File: src/rtl/demux_4_16_reg_pkg.sv
// Shared types and constants for the 1-to-4 registered word distributor.
// Optional feature macro: DEMUX_COUNT_EN (per-channel transfer counters).
package demux_4_16_reg_pkg;

  localparam int WIDTH_DEF = 16;
  localparam int CNT_W_DEF = 8;

  localparam logic [1:0] CH0 = 2'b00;
  localparam logic [1:0] CH1 = 2'b01;
  localparam logic [1:0] CH2 = 2'b10;
  localparam logic [1:0] CH3 = 2'b11;

  typedef enum logic {
    ST_EMPTY = 1'b0,
    ST_FULL  = 1'b1
  } slot_state_t;

endpackage

File: src/rtl/demux_4_16_reg_slot.sv
// One-word EMPTY/FULL holding register for a single output channel.
// Loads are only issued when the slot is empty or draining this cycle.
module demux_slot
  import demux_4_16_reg_pkg::*;
#(
  parameter int WIDTH = WIDTH_DEF
) (
  input  logic             clk,
  input  logic             rst,
  input  logic             i_load,
  input  logic [WIDTH-1:0] i_d,
  input  logic             i_r,
  output logic [WIDTH-1:0] o_y,
  output logic             o_v
);

  slot_state_t      r_state;
  slot_state_t      w_next;
  logic [WIDTH-1:0] r_y;

  // State and data register; data only changes on a load
  always_ff @(posedge clk) begin
    if (rst) begin
      r_state <= ST_EMPTY;
      r_y     <= '0;
    end else begin
      r_state <= w_next;
      if (i_load) r_y <= i_d;
    end
  end

  // Next-state: refill keeps FULL, drain without refill empties
  always_comb begin
    w_next = r_state;
    unique case (r_state)
      ST_EMPTY: if (i_load) w_next = ST_FULL;
      ST_FULL:  if (i_r && !i_load) w_next = ST_EMPTY;
      default:  w_next = ST_EMPTY;
    endcase
  end

  assign o_y = r_y;
  assign o_v = (r_state == ST_FULL);

endmodule

File: src/rtl/demux_4_16_reg.sv
// Registered 1-to-4 word distributor with per-channel valid/ready slots.
// Optional feature macro: DEMUX_COUNT_EN (adds cnt0..cnt3 saturating counters).
module demux_4_16_reg
  import demux_4_16_reg_pkg::*;
#(
`ifdef DEMUX_COUNT_EN
  parameter int CNT_W = CNT_W_DEF,
`endif
  parameter int WIDTH = WIDTH_DEF
) (
  input  logic             clk,
  input  logic             rst,
  input  logic [WIDTH-1:0] d,
  input  logic             s0,
  input  logic             s1,
  input  logic             in_valid,
  output logic             in_ready,
  output logic [WIDTH-1:0] y0,
  output logic [WIDTH-1:0] y1,
  output logic [WIDTH-1:0] y2,
  output logic [WIDTH-1:0] y3,
  output logic             v0,
  output logic             v1,
  output logic             v2,
  output logic             v3,
  input  logic             r0,
  input  logic             r1,
  input  logic             r2,
  input  logic             r3,
`ifdef DEMUX_COUNT_EN
  output logic [CNT_W-1:0] cnt0,
  output logic [CNT_W-1:0] cnt1,
  output logic [CNT_W-1:0] cnt2,
  output logic [CNT_W-1:0] cnt3,
`endif
  output logic             busy
);

  logic [1:0]       w_k;
  logic [3:0]       w_dec;
  logic [3:0]       w_load;
  logic [3:0]       w_v;
  logic [3:0]       w_r;
  logic             w_fire;
  logic [WIDTH-1:0] w_y [4];

  assign w_k    = {s0, s1};
  assign w_r    = {r3, r2, r1, r0};
  assign w_fire = in_valid & in_ready;

  // Channel decoder: one-hot of the selected channel
  always_comb begin
    w_dec = '0;
    unique case (w_k)
      CH0:     w_dec[0] = 1'b1;
      CH1:     w_dec[1] = 1'b1;
      CH2:     w_dec[2] = 1'b1;
      CH3:     w_dec[3] = 1'b1;
      default: w_dec = '0;
    endcase
  end

  assign w_load   = w_fire ? w_dec : 4'b0000;
  assign in_ready = !w_v[w_k] | w_r[w_k];

  for (genvar i = 0; i < 4; i++) begin : g_slot
    demux_slot #(.WIDTH(WIDTH)) u_slot (
      .clk    (clk),
      .rst    (rst),
      .i_load (w_load[i]),
      .i_d    (d),
      .i_r    (w_r[i]),
      .o_y    (w_y[i]),
      .o_v    (w_v[i])
    );
  end

  assign y0 = w_y[0];
  assign y1 = w_y[1];
  assign y2 = w_y[2];
  assign y3 = w_y[3];

  assign v0 = w_v[0];
  assign v1 = w_v[1];
  assign v2 = w_v[2];
  assign v3 = w_v[3];

  assign busy = |w_v;

`ifdef DEMUX_COUNT_EN
  logic [CNT_W-1:0] r_cnt [4];

  // Saturating count of accepted words per channel
  always_ff @(posedge clk) begin
    for (int i = 0; i < 4; i++) begin
      if (rst) begin
        r_cnt[i] <= '0;
      end else if (w_load[i] && (r_cnt[i] != '1)) begin
        r_cnt[i] <= r_cnt[i] + 1'b1;
      end
    end
  end

  assign cnt0 = r_cnt[0];
  assign cnt1 = r_cnt[1];
  assign cnt2 = r_cnt[2];
  assign cnt3 = r_cnt[3];
`endif

endmodule

File: config.mk
export PLATFORM = ihp-sg13g2
export DESIGN_NAME = demux_4_16_reg
export DESIGN_NICKNAME = d
export VERILOG_FILES = /design/src/rtl/demux_4_16_reg_pkg.sv /design/src/rtl/demux_4_16_reg_slot.sv /design/src/rtl/demux_4_16_reg.sv
export SDC_FILE = /design/constraint.sdc
export NUM_CORES = 1
export LEC_CHECK = 0
export ABC_AREA = 1
export BUFFER_PORTS_ARGS = -buffer_cell sg13g2_buf_2
export CORE_MARGIN = 20
export CORE_UTILIZATION = 35
export DETAILED_ROUTE_END_ITERATION = 7
export MAX_ROUTING_LAYER = Metal4
export SETUP_SLACK_MARGIN = 0.5
export SLEW_MARGIN = 25
export SYNTH_ARGS = -nofsm -noshare
export SYNTH_HDL_FRONTEND = slang
export SYNTH_HIERARCHICAL = 1
export SYNTH_SLANG_ARGS = --single-unit
File: constraint.sdc
create_clock -name clk -period 1.15 [get_ports clk]
set_input_delay 0.115 -clock clk [delete_from_list [all_inputs] [get_ports clk]]
set_output_delay 0.115 -clock clk [all_outputs]
set_load 0.01 [all_outputs]
==> flow_metrics.py, run 1 <==
metrics = {
    "setup_path": {
        "worstSetupPathType": "register to output pin",
        "max_stage_delay_ns": 0.18,
        "critPathSlowestCell": "dfrbpq_2",
        "cp-end-kind": "output pin",
        "critPathLaunchType": "register",
        "r2r_cells": 10,
        "cp_max_fo": 5,
        "crit_top_cell": "nor2_2",
        "worstPathArrival_ns": 0.95,
        "path_cells": "nand3_1 -> nand2_1 -> nor2_2 -> nor2_2 -> inv_1 -> buf_2",
        "crit_required_ns": 1.03,
    },
    "pwr": {
        "p_clk_share_pct": 29.7,
        "vdd_drop_max_mv": 12.2,
        "leakage_nw": 563,
        "power.switching_mw": 1.19,
        "p_seq_share_pct": 55.3,
        "swShare_pct": 19.2,
        "power_density_nw_per_um2": 556,
        "power_frac_comb_pct": 14.9,
        "internal-power_mw": 5.02,
    },
    "grt": {
        "track_usage_pct": 9.45,
        "grt_antenna_before_repair": 0,
        "grt_pass1_vias": 3239,
        "grt_first_pass_wirelength_mm": 23.4,
        "grt_max_degree": 17,
        "grt_remaining_overflow": 0,
    },
    "placement": {
        "hpwl_mm": 10.9,
        "place_ws_ns": -0.0525,
        "dp_cells": 503,
        "gp_congestion": 0.684,
        "dpl-instance-area_um2": 7990,
        "port_buffers": 94,
    },
    "sta": {
        "tightest_slew_ns": 0.219,
        "drv_slew": 0,
        "period_share_pct": 92.8,
        "tns_ns": 0,
        "layout_min_cycle_time_ns": 1.07,
        "clock_skew_ns": 0.00401,
        "relSlewSlack_pct": 91.3,
        "drv_fanout": 1,
        "setup_ws_ns": 0.0826,
        "hold_viol": 0,
        "fmax_ghz": 0.937,
        "rsz0062_at_grt": "yes",
        "finalSetupViolations": 0,
    },
    "drt": {
        "wl_metal2_mm": 9.40,
        "initialDrtViolationCount": 115,
        "drc": 0,
        "wl_metal4_um": 88,
        "routedWlPerCell_um": 25.0,
        "top_layer": "Metal4",
        "viasPerCell": 4.66,
        "wl_metal3_mm": 6.62,
        "antenna_left": 0,
        "drtPass1Iterations": 4,
        "drt-total-wl_mm": 16.1,
        "vias": 2997,
    },
    "floorplan": {
        "die_h_um": 178,
        "nWellTaps": 0,
        "die_area_um2": 31500,
        "die_x_um": 178,
        "core_area_um2": 18200,
        "rows": 35,
        "initial_utilization_pct": 36.5,
        "ios": 95,
    },
    "clock_network": {
        "clk-insertion-delay-late_ns": 0.34,
        "clk_pin_slew_ns": 0.03,
        "htree_num_levels": 4,
        "numCtsBuffers": 17,
        "clock-sinks": 68,
        "cts_tree": "built",
        "clock_path_buffers": 2,
        "root_buffer": "buf_4",
    },
    "flow_run": {
        "max_cap_viol_count": 0,
    },
    "logic_synthesis": {
        "avgSynthCellArea_um2": 20.1,
        "seq_area_frac_synth_pct": 50.3,
        "yosys_warnings": 7,
        "ys_seq_elements": 68,
        "synth_area_um2": 6620,
        "synth.distinct_cells": 19,
        "synthCells": 330,
    },
    "final_layout": {
        "final_cell_mix": "127 x nor2_2, 91 x buf_8, 89 x buf_1",
        "final_common_cell": "nor2_2",
        "drive_gt1_share_pct": 65.6,
        "finalCoreUtilization_pct": 61.5,
        "final_area_um2": 11200,
        "synthToLayoutAreaGrowth_pct": 68.7,
        "antenna_cells": 0,
        "instances_no_fill": 643,
        "nets": 655,
    },
    "hold_path": {
        "hold_path_depth": 3,
        "hold_path_class": "input port to register",
    },
    "outcome": {
        "status": "finished with violations",
        "violations": "max-fanout violations",
    },
}
-- final cells by class --
cell class                      count  area (um2)
Inverter                           14         200
Clock buffer                       20         414
Tie cell                           68         494
Fill cell                         908        6990
Multi-Input combinational cell    224        2760
Timing Repair Buffer              237        3800
Clock inverter                     12        65.3
Sequential cell                    68        3440
-- state kept, by name, summed over array words and instances (netlist names) --
signal / count
g_slot.u_slot/o_y: 64
g_slot.u_slot/o_v: 4
-- worst max-delay path, delay by kind of cell, from the launching register on --
family                 cells  cell delay (ns)
AND/OR/NAND/NOR            4             0.29
buffers and inverters      2             0.14
flip-flops                 1             0.18
-- power by group through the flow --
stage | registers [mW] | clock network [mW] | logic [mW]
3_3_place_gp | 3.43 | 0 | 0.552
4_1_cts | 3.43 | 1.87 | 0.863
3_5_place_dp | 3.43 | 0 | 0.559
5_1_grt | 3.44 | 1.99 | 0.985
6_report | 3.44 | 1.85 | 0.927
2_1_floorplan | 3.45 | 0 | 0.346
-- cell families (layout without fill, tap and decap cells) --
logic type | after synthesis | after routing | share of synthesized area [%]
AND/OR/NAND/NOR | 220 | 220 | 35.2
flip-flops | 68 | 68 | 50.3
buffers and inverters | 34 | 283 | 13.5
other | 4 | 68 | 0.438
AO/OA/AOI/OAI | 4 | 4 | 0.548
-- per-stage QoR --
step / total power, mW / hold slack [ns]
final: 6.21 / 0.0211
after global routing: 6.42 / 0.00313
after CTS: 6.17 / 0.000654
after detailed placement: 3.99 / 0.286
after global placement: 3.98 / 0.279
after floorplan: 3.79 / 0.224
-- worst paths after layout --
check,from,to,slack [ns]
worst min register to register,g_slot[2].u_slot/o_y[11]$_SDFFE_PP0P_,g_slot[2].u_slot/o_y[11]$_SDFFE_PP0P_,0.32
worst max-delay path,g_slot[3].u_slot/o_v$_SDFF_PP0_,in_ready,0.08
worst max register to register,g_slot[0].u_slot/o_v$_SDFF_PP0_,g_slot[0].u_slot/o_y[7]$_SDFFE_PP0P_,0.09
worst min-delay path,d[9],g_slot[0].u_slot/o_y[9]$_SDFFE_PP0P_,0.02
-- Yosys cell counts --
cell type	n	area share [%]
buf_8	4	1.4
nand2_1	7	0.77
tiehi	4	0.44
inv_4	1	0.16
dfrbpq_1	68	50
buf_4	4	0.88
or4_1	1	0.22
nor3_1	29	4.0
a21oi_1	4	0.55
buf_16	12	8.2
inv_16	4	2.1
nand3_1	3	0.41
inv_2	1	0.11
nor2_1	54	5.9
nor2_2	79	13
nor2b_1	3	0.41
nand2_2	4	0.66
inv_1	8	0.66
nor3_2	40	9.9
-- timing repair --
item                                    CTS  global route
hold endpoints to repair                 15             6
gates resized for setup                 176            20
setup buffers                            69            26
endpoints found under the setup margin  138           138
hold buffers                              9             4
pin swaps                                40            19
-- per-layer routing --
layer / GRT usage (%) / up-vias
Metal4: 0 / 0
Metal5: - / -
Metal3: 10.2 / 29
Metal2: 18.0 / 1310
Metal1: - / 1658
No activity file was read; power rests on OpenSTA's default activity.
==> inputs of run 2 (changes only) <==
CTS_BUF_LIST = sg13g2_buf_16   (was unset)
==> flow_metrics.py, run 2 (synthesized netlist as in run 1, its figures left out) <==
metrics = {
    "drt": {
        "viasPerCell": 4.78,
        "vias": 2671,
        "initialDrtViolationCount": 87,
        "drtPass1Iterations": 5,
        "drt-total-wl_mm": 14.8,
        "drc": 0,
        "antenna_left": 0,
        "routedWlPerCell_um": 26.5,
    },
    "clock_network": {
        "hold_buffers": 0,
        "root_buffer": "buf_16",
        "clk_pin_slew_ns": 0.02,
        "cts_tree": "built",
        "clk-insertion-delay-late_ns": 0.21,
        "clock-sinks": 68,
        "htree_num_levels": 4,
        "numCtsBuffers": 17,
        "clock_path_buffers": 2,
    },
    "setup_path": {
        "crit_top_cell": "nor2_2",
        "max_stage_delay_ns": 0.18,
        "worstPathArrival_ns": 1.12,
        "critPathSlowestCell": "dfrbpq_2",
        "r2r_cells": 9,
        "crit_required_ns": 1.23,
        "path_buf_inv": 2,
        "path_delay_family": "simple AND/OR/NAND/NOR gates",
        "cp.depth": 9,
        "worstSetupPathType": "register to register",
        "cp-end-kind": "register",
        "critPathLaunchType": "register",
        "path_cells": "nand3_1 -> nand2_1 -> nor2_2 -> nor2_2 -> nor3_2 -> buf_8 -> buf_2 -> nor2_2 -> nor3_2",
        "cp_max_fo": 5,
    },
    "sta": {
        "drv_slew": 0,
        "fmax_ghz": 0.962,
        "layout_min_cycle_time_ns": 1.04,
        "tightest_slew_ns": 0.243,
        "rsz0062_at_grt": "yes",
        "finalSetupViolations": 0,
        "period_share_pct": 90.4,
        "setup_ws_ns": 0.110,
        "clock_skew_ns": 0.00435,
        "drv_fanout": 1,
        "relSlewSlack_pct": 90.3,
        "hold_viol": 0,
    },
    "placement": {
        "hpwl_mm": 10.9,
        "gp_congestion": 0.684,
        "place_ws_ns": -0.0525,
        "port_buffers": 94,
    },
    "floorplan": {
        "die_x_um": 178,
        "nWellTaps": 0,
        "initial_utilization_pct": 36.5,
        "ios": 95,
        "rows": 35,
        "die_h_um": 178,
        "core_area_um2": 18200,
        "die_area_um2": 31500,
    },
    "final_layout": {
        "final_cell_mix": "128 x nor2_2, 101 x buf_2, 68 x tiehi",
        "largest_reg_flops": 64,
        "final_common_cell": "nor2_2",
        "drive_gt1_share_pct": 70.7,
        "nets": 571,
        "synthToLayoutAreaGrowth_pct": 49.0,
        "finalCoreUtilization_pct": 54.3,
        "antenna_cells": 0,
    },
    "grt": {
        "grt_remaining_overflow": 0,
        "track_usage_pct": 8.66,
        "grt_pass1_vias": 2990,
        "grt_first_pass_wirelength_mm": 21.4,
        "grt_max_degree": 17,
        "grt_antenna_before_repair": 0,
    },
    "pwr": {
        "power.switching_mw": 1.30,
        "vdd_drop_max_mv": 12.2,
        "p_clk_share_pct": 42.7,
        "leakage_nw": 616,
        "p_seq_share_pct": 47.7,
        "fin_total_pwr_mw": 7.18,
        "power_density_nw_per_um2": 728,
        "internal-power_mw": 5.88,
        "swShare_pct": 18.1,
        "power_frac_comb_pct": 9.6,
    },
    "flow_run": {
        "max_cap_viol_count": 0,
    },
    "outcome": {
        "status": "finished with violations",
        "violations": "max-fanout violations",
    },
    "hold_path": {
        "hold_path_depth": 2,
        "hold_path_class": "input port to register",
    },
}
run 2: cell count changes in the layout (fill, tap and decap cells not counted), sizes merged:
cell / previous run / this run
buf: 244 / 170
dlygate4sd3: 13 / 0
inv: 26 / 29
run 2: worst reg2reg max path: stages (launching register included):
cell and delay (ns):
dfrbpq_2 0.18, nand3_1 0.05, nand2_1 0.06, nor2_2 0.07
nor2_2 0.07, nor3_2 0.13, buf_8 0.14, buf_2 0.09
nor2_2 0.03, nor3_2 0.09
run 2: cell type report:
| cell class | count | area (um2) |
|---|---|---|
| Clock buffer | 17 | 771 |
| Clock inverter | 15 | 81.6 |
| Fill cell | 968 | 8290 |
| Inverter | 14 | 200 |
| Multi-Input combinational cell | 224 | 2760 |
| Sequential cell | 68 | 3390 |
| Tie cell | 68 | 494 |
| Timing Repair Buffer | 153 | 2180 |
run 2: final timing paths:
path / start / endpoint / slack [ns]
setup reg to reg: g_slot[3].u_slot/o_v$_SDFF_PP0_ / g_slot[3].u_slot/o_y[2]$_SDFFE_PP0P_ / 0.11
hold reg to reg: g_slot[3].u_slot/o_y[1]$_SDFFE_PP0P_ / g_slot[3].u_slot/o_y[1]$_SDFFE_PP0P_ / 0.30
hold / removal: rst / g_slot[3].u_slot/o_y[12]$_SDFFE_PP0P_ / 0.11
setup / recovery: g_slot[3].u_slot/o_v$_SDFF_PP0_ / g_slot[3].u_slot/o_y[2]$_SDFFE_PP0P_ / 0.11
run 2: metrics by stage:
step                hold slack, ns  cells  setup TNS (ns)  area, um2
floorplan                    0.224    394               0       7290
global placement             0.279    503         -0.0669       7990
detailed placement           0.286    503          -0.729       7990
CTS                         0.0916    554               0       9610
global route                 0.105    559               0       9870
finish                       0.113    559               0       9870
run 2: power groups by stage:
stage / Clock [mW] / Sequential, mW / Combinational (mW)
after floorplan: 0 / 3.45 / 0.346
after global placement: 0 / 3.43 / 0.552
after detailed placement: 0 / 3.43 / 0.559
after CTS: 3.11 / 3.41 / 0.660
after global routing: 3.22 / 3.43 / 0.742
final: 3.07 / 3.42 / 0.692
run 2: timing repair:
item / CTS / global route
endpoints found under the setup margin: 72 / 100
setup buffers: 19 / 5
pin swaps: 34 / 12
resized for setup: 62 / 47
run 2: layer usage:
metal | routed length, um | track usage (%) | up-vias
Metal1 | - | - | 1493
Metal5 | 0 | - | -
Metal4 | 114 | 0 | 0
Metal2 | 8300 | 15.6 | 1163
Metal3 | 6380 | 10.0 | 15
